<file path="src/rtl/alu_sched_pkg.sv">
// Shared types for the round-robin ALU scheduler: opcodes, FSM states, divide-by-zero result.
package alu_sched_pkg;

    typedef enum logic [3:0] {
        OP_ADD  = 4'h0,
        OP_SUB  = 4'h1,
        OP_MUL  = 4'h2,
        OP_DIV  = 4'h3,
        OP_AND  = 4'h4,
        OP_OR   = 4'h5,
        OP_NAND = 4'h6,
        OP_NOR  = 4'h7,
        OP_INC  = 4'h8,
        OP_DEC  = 4'h9,
        OP_XOR  = 4'hA,
        OP_SHR  = 4'hB,
        OP_SHL  = 4'hC,
        OP_ADC  = 4'hD,
        OP_SBB  = 4'hE,
        OP_INCB = 4'hF
    } alu_op_e;

    typedef enum logic [1:0] {
        IDLE = 2'd0,
        EXEC = 2'd1,
        RESP = 2'd2
    } sched_state_e;

    localparam logic [7:0] DZ_RESULT = 8'hFF;

endpackage

</file>
<file path="src/rtl/alu_rr_sched_arbiter.sv">
// Combinational round-robin arbiter: grants the first request at or after ptr, wrapping.
// Zero latency; no backpressure of its own, gnt is all zero when nothing requests.
module rr_arbiter #(
    parameter int N  = 4,
    parameter int IW = $clog2(N)
) (
    input  logic [N-1:0]  req,
    input  logic [IW-1:0] ptr,
    output logic [N-1:0]  gnt,
    output logic [IW-1:0] gnt_idx
);

    logic [IW-1:0] idx;

    // Walk offsets from farthest to nearest so the nearest valid index wins.
    always_comb begin
        gnt     = '0;
        gnt_idx = '0;
        idx     = '0;
        for (int k = N - 1; k >= 0; k--) begin
            idx = IW'((int'(ptr) + k) % N);
            if (req[idx]) begin
                gnt      = '0;
                gnt[idx] = 1'b1;
                gnt_idx  = idx;
            end
        end
    end

endmodule

</file>
<file path="src/rtl/alu_rr_sched.sv">
// Round-robin shared 8-bit ALU: one op in flight, accept-to-rsp_valid 2 cycles, issue every 3.
// Backpressure: result held stable until the granted requester's rsp_ready; no new grant meanwhile.
import alu_sched_pkg::*;

module alu_rr_sched #(
    parameter int NUM_REQ = 4,
    parameter int DW      = 8
) (
    input  logic                  clk,
    input  logic                  rst,
    input  logic [NUM_REQ-1:0]    req_valid,
    output logic [NUM_REQ-1:0]    req_ready,
    input  logic [NUM_REQ*DW-1:0] req_a,
    input  logic [NUM_REQ*DW-1:0] req_b,
    input  logic [NUM_REQ*4-1:0]  req_op,
    output logic [NUM_REQ-1:0]    rsp_valid,
    input  logic [NUM_REQ-1:0]    rsp_ready,
    output logic [DW-1:0]         rsp_data,
    output logic                  rsp_dz,
    output logic                  busy
);

    localparam int IW = $clog2(NUM_REQ);
    localparam logic [DW-1:0] ONE = DW'(1);

    sched_state_e   state;
    logic [IW-1:0]  rr_ptr;
    logic [IW-1:0]  id;
    logic [IW-1:0]  gnt_idx;
    logic [NUM_REQ-1:0] gnt;
    logic [DW-1:0]  a_q;
    logic [DW-1:0]  b_q;
    alu_op_e        op_q;
    logic [DW-1:0]  alu_res;
    logic           alu_dz;

    rr_arbiter #(.N(NUM_REQ), .IW(IW)) u_arb (
        .req     (req_valid),
        .ptr     (rr_ptr),
        .gnt     (gnt),
        .gnt_idx (gnt_idx)
    );

    // Accept is combinational so the winner sees ready in the cycle it is chosen.
    assign req_ready = (state == IDLE && !rst) ? gnt : '0;

    always_comb begin
        alu_res = '0;
        alu_dz  = 1'b0;
        case (op_q)
            OP_ADD:  alu_res = a_q + b_q;
            OP_SUB:  alu_res = a_q - b_q;
            OP_MUL:  alu_res = a_q * b_q;
            OP_DIV: begin
                if (b_q == '0) begin
                    alu_res = DW'(DZ_RESULT);
                    alu_dz  = 1'b1;
                end else begin
                    alu_res = a_q / b_q;
                end
            end
            OP_AND:  alu_res = a_q & b_q;
            OP_OR:   alu_res = a_q | b_q;
            OP_NAND: alu_res = ~(a_q & b_q);
            OP_NOR:  alu_res = ~(a_q | b_q);
            OP_INC:  alu_res = a_q + ONE;
            OP_DEC:  alu_res = a_q - ONE;
            OP_XOR:  alu_res = a_q ^ b_q;
            OP_SHR:  alu_res = a_q >> 1;
            OP_SHL:  alu_res = a_q << 1;
            OP_ADC:  alu_res = a_q + b_q + ONE;
            OP_SBB:  alu_res = a_q - b_q - ONE;
            OP_INCB: alu_res = b_q + ONE;
            default: alu_res = '0;
        endcase
    end

    always_ff @(posedge clk) begin
        if (rst) begin
            state     <= IDLE;
            rr_ptr    <= '0;
            id        <= '0;
            a_q       <= '0;
            b_q       <= '0;
            op_q      <= OP_ADD;
            rsp_valid <= '0;
            rsp_data  <= '0;
            rsp_dz    <= 1'b0;
            busy      <= 1'b0;
        end else begin
            case (state)
                IDLE: begin
                    if (|req_valid) begin
                        a_q   <= req_a[gnt_idx*DW +: DW];
                        b_q   <= req_b[gnt_idx*DW +: DW];
                        op_q  <= alu_op_e'(req_op[gnt_idx*4 +: 4]);
                        id    <= gnt_idx;
                        busy  <= 1'b1;
                        state <= EXEC;
                    end
                end
                EXEC: begin
                    rsp_data  <= alu_res;
                    rsp_dz    <= alu_dz;
                    rsp_valid <= NUM_REQ'(1) << id;
                    state     <= RESP;
                end
                RESP: begin
                    // Only the granted requester's ready completes the handshake.
                    if (rsp_ready[id]) begin
                        rsp_valid <= '0;
                        rr_ptr    <= (int'(id) == NUM_REQ - 1) ? '0 : id + IW'(1);
                        busy      <= 1'b0;
                        state     <= IDLE;
                    end
                end
                default: state <= IDLE;
            endcase
        end
    end

endmodule

</file>
<file path="config.mk">
export PLATFORM = asap7
export DESIGN_NAME = alu_rr_sched
export DESIGN_NICKNAME = d
export VERILOG_FILES = /design/src/rtl/alu_sched_pkg.sv /design/src/rtl/alu_rr_sched_arbiter.sv /design/src/rtl/alu_rr_sched.sv
export SDC_FILE = /design/constraint.sdc
export NUM_CORES = 1
export LEC_CHECK = 0
export BUFFER_PORTS_ARGS = -buffer_cell BUFx3_ASAP7_75t_R
export CAP_MARGIN = 15
export CORE_ASPECT_RATIO = 1.75
export CORE_MARGIN = 2
export CORE_UTILIZATION = 57
export CORNER = BC
export CTS_CLUSTER_DIAMETER = 30
export CTS_CLUSTER_SIZE = 16
export DETAILED_ROUTE_END_ITERATION = 8
export GPL_ROUTABILITY_DRIVEN = 0
export PLACE_DENSITY = 0.8
export SETUP_SLACK_MARGIN = 2.0
export SLEW_MARGIN = 20
export SYNTH_ARGS = -nofsm -noshare
export SYNTH_HDL_FRONTEND = slang
export SYNTH_SLANG_ARGS = --single-unit
</file>
<file path="constraint.sdc">
# times in ps, capacitances in fF
create_clock -name clk -period 2720 [get_ports clk]
set_input_delay 136 -clock clk [delete_from_list [all_inputs] [get_ports clk]]
set_output_delay 136 -clock clk [all_outputs]
set_load 1 [all_outputs]
</file>
==> flow_metrics.env, run 1 <==
export IMPL_worst_pin_slew_ps=200
export IMPL_numClockSinks=40
export IMPL_slowest_stage="DFFHQNx1"
export IMPL_slew_viol_final=0
export IMPL_ys_ff_latch=40
export IMPL_synthArstFlopShare_pct=0
export IMPL_grt_overflow=0
export IMPL_ys_top_cells_by_area="DFFHQNx1 (10%), XNOR2x2 (8.6%), AO21x1 (7.3%)"
export IMPL_finalSetupTns_ps=0
export IMPL_finalHoldViolations=0
export IMPL_dr_pass1_iters=4
export IMPL_ir_worst_vdd_v=0.00156
export IMPL_arrival_ps=1299
export IMPL_drc=0
export IMPL_stdcell_count=1203
export IMPL_clk_path_buf_depth=2
export IMPL_nets=1181
export IMPL_dp_hpwl_um=2500
export IMPL_wl_m2_um=888
export IMPL_period_needed_ps=1260
export IMPL_grtUsageTotal_pct=10.9
export IMPL_power_density_nw_per_um2=2850
export IMPL_cp_start_kind="flip-flop"
export IMPL_synth_top_cell_area_share_pct=10.1
export IMPL_htreeDepth=2
export IMPL_antenna_left=0
export IMPL_setup_viol=0
export IMPL_drive_gt1_share_pct=47.7
export IMPL_wl_m3_um=1760
export IMPL_dp_cells=1195
export IMPL_top_level_ports=108
export IMPL_finalInstanceArea_um2=124
export IMPL_endpoint_kind="flip-flop"
export IMPL_rsz0062_at_grt="no"
export IMPL_synth_cell_type_count=47
export IMPL_initial_core_util_pct=58.1
export IMPL_status="finished clean"
export IMPL_relSlewSlack_pct=37.6
export IMPL_cts_hold_fix_buffers=0
export IMPL_avgSynthCellArea_um2=0.113
export IMPL_root_buffer="BUFx4"
export IMPL_cts_tree="done"
export IMPL_grt_pass1_wl_um=4730
export IMPL_wl_m4_um=353
export IMPL_core_um2=199
export IMPL_synth_top_area_cell="DFFHQNx1"
export IMPL_die_h_um=22.8
export IMPL_critical_path_top_delay_family="compound AO/OA/AOI/OAI gates"
export IMPL_max_stage_delay_ps=104
export IMPL_placed_area_um2=123
export IMPL_clock_skew_ps=3.93
export IMPL_clock_latency_ps=46
export IMPL_fmax_mhz=793
export IMPL_crit_type="flip-flop to flip-flop"
export IMPL_grt_max_degree=41
export IMPL_placementRows=69
export IMPL_port_buffers=107
export IMPL_cts_resized=0
export IMPL_seq_area_frac_synth_pct=10.1
export IMPL_syn_area_um2=116
export IMPL_post_synth_top_count_cell="AO21x1"
export IMPL_die_w_um=14.8
export IMPL_yosys_most_used_dff="DFFHQNx1"
export IMPL_p_leak_nw=85.5
export IMPL_critPathBufInv=4
export IMPL_wirelength_um=3140
export IMPL_avgViaCountPerCell=8.05
export IMPL_cts_clk_slew_worst_paths_ps=21
export IMPL_fillers=1161
export IMPL_drtIter0Drc=276
export IMPL_die_area_um2=337
export IMPL_worstHoldPathType="flip-flop to flip-flop"
export IMPL_wl_per_cell_um=2.61
export IMPL_via_count=9688
export IMPL_cp_max_fo=26
export IMPL_diodes=0
export IMPL_synth_cells=1026
export IMPL_required_ps=2758
export IMPL_drv_cap=0
export IMPL_ys_warnings_count=1
export IMPL_yosys_top_cells_count="AO21x1 (97), INVx1 (84), AND2x2 (80)"
export IMPL_cts_buffers=5
export IMPL_syn_to_final_growth_pct=7.64
export IMPL_period_share_pct=46.3
export IMPL_postCtsSetupRepairBufs=0
export IMPL_syn_num_nets=1143
export IMPL_grt_pass1_vias=8898
metrics by stage:
| step | utilization, % | total power [mW] | hold slack (ps) | worst slack (ps) |
|---|---|---|---|---|
| floorplan | - | 0.307 | 39.0 | 1682 |
| global route | 62.5 | 0.364 | 45.1 | 1424 |
| CTS | 62.5 | 0.352 | 42.9 | 1475 |
| detailed placement | 61.9 | 0.331 | 42.5 | 1474 |
| finish | 62.5 | 0.355 | 43.1 | 1460 |
| global placement | 61.8 | 0.329 | 42.2 | 1489 |
area by class of cell:
class / instances / area, µm² / area share (%)
Clock inverter: 1 / 0.0729 / 0.0586
Multi-Input combinational cell: 822 / 94.0 / 75.5
Timing Repair Buffer: 111 / 9.83 / 7.90
Clock buffer: 7 / 1.18 / 0.949
Tap cell: 138 / 4.02 / 3.23
Sequential cell: 40 / 11.7 / 9.37
Inverter: 84 / 3.67 / 2.95
flip-flops by register name (all words and copies together), names as in the netlist:
name / count
id: 2
a_q: 8
rsp_dz: 1
rr_ptr: 2
state: 2
rsp_data: 8
b_q: 8
op_q: 4
rsp_valid: 4
busy: 1
path summary, 6_finish.rpt:
| kind | start | to | slack (ps) | cells past startpoint |
|---|---|---|---|---|
| setup / recovery | b_q[1]$_SDFFE_PP0P_ | rsp_data[0]$_SDFFE_PP0P_ | 1460 | 40 |
| hold reg to reg | rsp_data[1]$_SDFFE_PP0P_ | rsp_data[1]$_SDFFE_PP0P_ | 43 | 1 |
| setup reg to reg | b_q[1]$_SDFFE_PP0P_ | rsp_data[0]$_SDFFE_PP0P_ | 1460 | 40 |
| hold / removal | rsp_data[1]$_SDFFE_PP0P_ | rsp_data[1]$_SDFFE_PP0P_ | 43 | 1 |
kinds of logic (layout without fill, tap and decap cells):
| family | count (synthesis) | after routing | share of synthesized area (%) |
|---|---|---|---|
| simple gates | 368 | 368 | 29.8 |
| compound gates | 332 | 332 | 33.9 |
| buf+inv | 164 | 203 | 8.60 |
| xor+xnor | 79 | 79 | 11.0 |
| fa+ha+maj | 43 | 43 | 6.58 |
| flops | 40 | 40 | 10.1 |
worst reg2reg max path, delay by kind of cell, from the launching register on:
| family | cells | stage delay, ps |
|---|---|---|
| fa+ha+maj | 7 | 206 |
| flops | 1 | 104 |
| buf+inv | 4 | 148 |
| compound gates | 16 | 439 |
| xor+xnor | 4 | 108 |
| simple gates | 9 | 248 |
placed cells by master (no fill, tap or decap), drive strengths merged, types with 13 or more instances in the layout:
master / synthesis / routed
AND2: 80 / 80
OR3: 30 / 30
OA21: 46 / 46
OA211: 65 / 65
OR2: 52 / 52
OAI21: 20 / 20
AO21: 98 / 98
DFFHQN: 40 / 40
AND4: 13 / 13
INV: 84 / 85
NOR2: 50 / 50
OA22: 26 / 26
AOI21: 15 / 15
NAND2: 55 / 55
XNOR2: 64 / 64
BUF: 80 / 118
AND3: 56 / 56
FA: 27 / 27
MAJ: 16 / 16
XOR2: 15 / 15
power by group:
| part | leakage, nW | switching, mW | internal (mW) | total [mW] |
|---|---|---|---|---|
| sequential | 6.43 | 0.0158 | 0.0280 | 0.0438 |
| combinational | 77.9 | 0.143 | 0.147 | 0.290 |
| clock | 1.11 | 0.00888 | 0.0120 | 0.0208 |
| total | 85.5 | 0.168 | 0.187 | 0.355 |
layer usage:
metal  vias to the layer above  part of all wire (%)  track usage [%]
M4                          85                    11             3.90
M6                           2                     0                0
M1                        3628                     -                -
M5                           2                   4.2             3.30
M3                         655                    56             25.9
M2                        5316                    28             18.8
M7                           -                  0.25            0.263
No activity file was read; power rests on OpenSTA's default activity.
==> inputs of run 2 (changes only) <==
CORE_UTILIZATION = 55   (was 57)
clock period = 1060 ps   (was 2720 ps; I/O delays follow)
==> run 2 against run 1 <==
Effect of this change:
- sequential power up 110%
- critical endpoint unchanged
- fmax up 22%
- clock skew down 0.21 ps
- cell area up 1.8%
- via count up 0.87%
- critical path depth up 2
- global-route usage down 0.18 points
- critical path type unchanged
- register-to-register slack worse by 1400 ps
==> flow_metrics.env, run 2 (synthesis gave the netlist of run 1 again) <==
export IMPL_placed_area_um2=125
export IMPL_final_common_cell="BUFx3"
export IMPL_port_buffers=107
export IMPL_worstHoldEndpoint="rsp_data[1]$_SDFFE_PP0P_"
export IMPL_drive_gt1_share_pct=49.0
export IMPL_p_leak_nw=87.8
export IMPL_core_um2=206
export IMPL_syn_to_final_growth_pct=9.56
export IMPL_wirelength_um=3210
export IMPL_root_buffer="BUFx4"
export IMPL_finalInstanceArea_um2=127
export IMPL_r2r_end="rsp_data[0]$_SDFFE_PP0P_"
export IMPL_cp_start_kind="flip-flop"
export IMPL_reg2reg_depth=42
export IMPL_period_needed_ps=1032
export IMPL_rr_startpoint="b_q[7]$_SDFFE_PP0P_"
export IMPL_rsz0062_at_grt="no"
export IMPL_reg2reg_slack_ps=28
export IMPL_finalPower_uw=925
export IMPL_clk_path_buf_depth=2
export IMPL_period_share_pct=97.3
export IMPL_grt_pass1_vias=9141
export IMPL_wl_per_cell_um=2.61
export IMPL_max_stage_delay_ps=53
export IMPL_htreeDepth=2
export IMPL_arrival_ps=1070
export IMPL_multi_input_area_um2=94.1
export IMPL_fillers=1168
export IMPL_ir_worst_vdd_v=0.00413
export IMPL_cts_tree="done"
export IMPL_clock_skew_ps=3.72
export IMPL_endpoint_kind="flip-flop"
export IMPL_mostFrequentLayoutCells="BUFx3 (134), AO21x1 (96), INVx1 (84), AND2x2 (80), OA211x2 (65)"
export IMPL_drc=0
export IMPL_top_regs="a_q: 8 flops, b_q: 8 flops, rsp_data: 8 flops"
export IMPL_finalHoldViolations=0
export IMPL_dr_pass1_iters=4
export IMPL_die_area_um2=347
export IMPL_dp_cells=1213
export IMPL_regArea_um2=11.7
export IMPL_drv_cap=0
export IMPL_grt_pass1_wl_um=4810
export IMPL_grt_max_degree=41
export IMPL_worstSetupStartpoint="b_q[7]$_SDFFE_PP0P_"
export IMPL_cts_clk_slew_worst_paths_ps=21
export IMPL_stdcell_count=1229
export IMPL_required_ps=1098
export IMPL_relSlewSlack_pct=39.3
export IMPL_clock_latency_ps=45
export IMPL_fmax_mhz=969
export IMPL_hp_start="rst"
export IMPL_drtIter0Drc=245
export IMPL_worstHoldPathType="primary input to flip-flop"
export IMPL_placementRows=70
export IMPL_top_level_ports=108
export IMPL_status="finished clean"
export IMPL_die_h_um=23.2
export IMPL_path_depth=42
export IMPL_nets=1205
export IMPL_cts_buffers=5
export IMPL_initial_core_util_pct=56.1
export IMPL_crit_type="flip-flop to flip-flop"
export IMPL_antenna_left=0
export IMPL_critical_path_top_delay_family="compound AO/OA/AOI/OAI gates"
export IMPL_grt_overflow=0
export IMPL_critPathBufInv=5
export IMPL_die_w_um=15.0
export IMPL_cp_max_fo=11
export IMPL_diodes=0
export IMPL_setup_viol=0
export IMPL_via_count=9772
export IMPL_hold_path_depth=2
export IMPL_power_density_nw_per_um2=7300
export IMPL_cts_hold_fix_buffers=0
export IMPL_avgViaCountPerCell=7.95
export IMPL_dp_hpwl_um=2590
export IMPL_worst_pin_slew_ps=194
export IMPL_slowest_stage="OR5x2"
export IMPL_slew_viol_final=0
export IMPL_grtUsageTotal_pct=10.7
export IMPL_numClockSinks=40
## run 2: cell types whose count changed in the layout (fill, tap and decap cells not counted), sizes merged
| cell | before | now |
|---|---|---|
| BUF | 118 | 142 |
## run 2: routing by layer
| layer | routed length, µm | global-route usage, % | vias up |
|---|---|---|---|
| M7 | 27 | 0.763 | - |
| M6 | 1 | 0.0530 | 8 |
| M5 | 176 | 3.92 | 8 |
| M4 | 382 | 3.67 | 126 |
| M3 | 1790 | 25.9 | 679 |
| M2 | 830 | 17.3 | 5272 |
| M1 | - | - | 3679 |
## run 2: layout make-up
| type | count | area share (%) |
|---|---|---|
| well taps | 140 | 3.22 |
| repair buffers | 135 | 9.44 |
| flip-flops and latches | 40 | 9.21 |
| inverters | 84 | 2.90 |
| clock buffers | 7 | 0.932 |
| clock inverters | 1 | 0.0575 |
| multi-input cells | 822 | 74.2 |
## run 2: repair_timing
action                     CTS  global route
resized for setup            1             1
pin swaps                    1             3
setup endpoints to repair    1             1
setup buffers                2             6
## run 2: worst max-delay path by stage
stage                     slack [ps]                       end
after floorplan                   22  rsp_data[0]$_SDFFE_PP0P_
after global placement            -3  rsp_data[0]$_SDFFE_PP0P_
after detailed placement         -17  rsp_data[0]$_SDFFE_PP0P_
after CTS                          9  rsp_data[0]$_SDFFE_PP0P_
after global routing               5  rsp_data[0]$_SDFFE_PP0P_
final                             28  rsp_data[0]$_SDFFE_PP0P_
## run 2: stage by stage
step	TNS, ps	hold slack (ps)	util [%]	setup slack [ps]
global placement	-2.64	42.4	60.4	-2.64
CTS	0	30.6	61.2	9.11
detailed placement	-17.1	42.4	60.5	-17.1
finish	0	32.2	61.4	28.3
global route	0	31.3	61.4	4.59
floorplan	0	39.0	-	21.7
## run 2: report_power, final
group	leakage (nW)	total, mW	internal, mW	switching, mW
logic	80.3	0.778	0.389	0.389
registers	6.43	0.0934	0.0719	0.0215
clock network	1.11	0.0535	0.0307	0.0228
total	87.8	0.925	0.492	0.433
==> inputs of run 3 (changes only) <==
SYNTH_HIERARCHICAL = 1   (was unset)
SYNTH_MINIMUM_KEEP_SIZE = 0   (was unset)
==> run 3 against run 2 <==
Effect of this change:
- core utilization shrank 1.1 points
- count of clock-buffer cells in the layout is the same
- fmax grew 1.3%
- setup slack gained 13 ps
==> flow_metrics.env, run 3 <==
export IMPL_status="finished clean"
export IMPL_ys_top_cells_by_area="DFFHQNx1 (9.3%), OA211x2 (7.4%), NAND2x1 (6.4%)"
export IMPL_endpoint_kind="flip-flop"
export IMPL_wl_m4_um=360
export IMPL_synthArstFlopShare_pct=0
export IMPL_avgViaCountPerCell=8.02
export IMPL_power_density_nw_per_um2=6000
export IMPL_hold_ws_ps=33.2
export IMPL_diodes=0
export IMPL_slowest_stage="DFFHQNx1"
export IMPL_p_switching_uw=387
export IMPL_cts_tree="done"
export IMPL_die_w_um=15.4
export IMPL_p_comb_share_pct=82.3
export IMPL_cp_max_fo=34
export IMPL_cp_start_kind="flip-flop"
export IMPL_finalHoldViolations=0
export IMPL_setup_viol=0
export IMPL_placementRows=73
export IMPL_nets=1274
export IMPL_grt_max_degree=73
export IMPL_die_h_um=23.9
export IMPL_drtIter0Drc=268
export IMPL_arrival_ps=1063
export IMPL_seq_area_frac_synth_pct=9.33
export IMPL_cts_buffers=5
export IMPL_p_leak_nw=89.0
export IMPL_synth_top_cell_area_share_pct=9.33
export IMPL_grt_pass1_wl_um=4970
export IMPL_worstHoldPathType="primary input to flip-flop"
export IMPL_port_buffers=107
export IMPL_reg2reg_slack_ps=41
export IMPL_dr_pass1_iters=4
export IMPL_placed_area_um2=134
export IMPL_yosys_most_used_dff="DFFHQNx1"
export IMPL_finalSetupTns_ps=0
export IMPL_relSlewSlack_pct=43.0
export IMPL_cts_clk_slew_worst_paths_ps=20
export IMPL_clock_skew_ps=2.93
export IMPL_swShare_pct=47.8
export IMPL_internal_power_uw=422
export IMPL_synth_cell_type_count=52
export IMPL_post_synth_top_count_cell="INVx1"
export IMPL_via_count=10500
export IMPL_required_ps=1104
export IMPL_syn_to_final_growth_pct=7.92
export IMPL_ir_worst_vdd_v=0.00185
export IMPL_initial_core_util_pct=55.9
export IMPL_root_buffer="BUFx4"
export IMPL_max_stage_delay_ps=44
export IMPL_cts_resized=0
export IMPL_syn_area_um2=125
export IMPL_period_needed_ps=1019
export IMPL_fillers=1222
export IMPL_antenna_left=0
export IMPL_worst_pin_slew_ps=183
export IMPL_fmax_mhz=981
export IMPL_stdcell_count=1304
export IMPL_top_regs="a_q: 8 flops, b_q: 8 flops, rsp_data: 8 flops"
export IMPL_slew_viol_final=0
export IMPL_ys_ff_latch=40
export IMPL_core_um2=224
export IMPL_yosys_top_cells_count="INVx1 (134), NAND2x1 (92), OA211x2 (79)"
export IMPL_htreeDepth=2
export IMPL_finalPower_uw=809
export IMPL_die_area_um2=369
export IMPL_wirelength_um=3250
export IMPL_grt_overflow=0
export IMPL_p_seq_share_pct=11.2
export IMPL_drc=0
export IMPL_drv_cap=0
export IMPL_top_level_ports=108
export IMPL_dp_cells=1296
export IMPL_dp_hpwl_um=2650
export IMPL_postCtsSetupRepairBufs=0
export IMPL_clk_path_buf_depth=2
export IMPL_clock_latency_ps=45
export IMPL_wl_m3_um=1760
export IMPL_final_common_cell="INVx1"
export IMPL_synth_top_area_cell="DFFHQNx1"
export IMPL_synth_cells=1107
export IMPL_wl_per_cell_um=2.49
export IMPL_avgSynthCellArea_um2=0.113
export IMPL_numClockSinks=40
export IMPL_drive_gt1_share_pct=42.5
export IMPL_ys_warnings_count=33
export IMPL_finalInstanceArea_um2=135
export IMPL_crit_type="flip-flop to flip-flop"
export IMPL_cts_hold_fix_buffers=0
export IMPL_syn_num_nets=1224
export IMPL_grt_pass1_vias=9822
export IMPL_grtUsageTotal_pct=10.2
export IMPL_mostFrequentLayoutCells="INVx1 (134), BUFx3 (125), NAND2x1 (92), OA211x2 (79), AO21x1 (75)"
export IMPL_wl_m2_um=903
export IMPL_rsz0062_at_grt="no"
export IMPL_period_share_pct=96.1
export IMPL_p_clk_share_pct=6.5
run 3: changes by cell type after synthesis, sizes merged, moves of 14 or more:
cell / before / now
NOR2: 50 / 36
NAND2: 55 / 94
OR2: 52 / 37
AO21: 98 / 77
AND2: 80 / 54
OA211: 65 / 79
OR3: 30 / 47
OA22: 26 / 2
INV: 84 / 135
AOI211: 10 / 31
run 3: cell families after synthesis:
kind of cell             after synthesis  synth area share (%)
buffers and inverters                218                  10.2
flip-flops                            40                  9.33
AO/OA/AOI/OAI                        372                  38.5
XOR/XNOR                              67                  8.63
adder cells (fa/ha/maj)               39                  5.67
AND/OR/NAND/NOR                      371                  27.7
run 3: power groups by stage:
| stage | logic, mW | registers (mW) | clock network, mW |
|---|---|---|---|
| after floorplan | 0.608 | 0.0780 | 0 |
| after global placement | 0.657 | 0.0923 | 0 |
| after detailed placement | 0.660 | 0.0925 | 0 |
| after CTS | 0.662 | 0.0904 | 0.0526 |
| after global routing | 0.687 | 0.0914 | 0.0542 |
| final | 0.666 | 0.0909 | 0.0523 |
run 3: metal layers:
layer | up-vias | part of all wire [%] | GRT usage [%]
M7 | - | 0.34 | 0.316
M6 | 2 | 0 | 0
M5 | 2 | 6.4 | 4.72
M4 | 144 | 11 | 3.10
M3 | 788 | 54 | 24.0
M2 | 5534 | 28 | 17.0
M1 | 3987 | - | -
run 3: metrics by stage:
stage | worst slack, ps | utilization [%]
floorplan | 97.1 | -
global placement | 71.9 | 59.8
detailed placement | 56.0 | 59.8
CTS | 56.7 | 60.3
global route | 14.2 | 60.3
finish | 41.1 | 60.3
run 3: area by class of cell:
cell class / count / area, µm² / share of cell area (%)
multi-input combinational: 849 / 101 / 74.6
inverter: 135 / 6.01 / 4.45
clock inverter: 1 / 0.0729 / 0.0540
clock buffer: 7 / 1.18 / 0.876
tap: 146 / 4.26 / 3.16
timing repair buffer: 126 / 11.1 / 8.22
sequential: 40 / 11.7 / 8.65
run 3: worst max-delay path: cells and delay by family (launching register included):
| kind | cells | cell delay (ps) |
|---|---|---|
| buf+inv | 6 | 110 |
| compound gates | 16 | 367 |
| fa+ha+maj | 5 | 143 |
| flops | 1 | 44 |
| xor+xnor | 2 | 42 |
| simple gates | 13 | 290 |
run 3: worst paths after layout:
| kind | startpoint | to | cells after the start |
|---|---|---|---|
| setup reg to reg | b_q[0]$_SDFFE_PP0P_ | rsp_data[0]$_SDFFE_PP0P_ | 42 |
| setup / recovery | b_q[0]$_SDFFE_PP0P_ | rsp_data[0]$_SDFFE_PP0P_ | 42 |
| hold / removal | rst | a_q[3]$_SDFFE_PP0P_ | 2 |
| hold reg to reg | busy$_SDFFE_PP0P_ | busy$_SDFFE_PP0P_ | 2 |
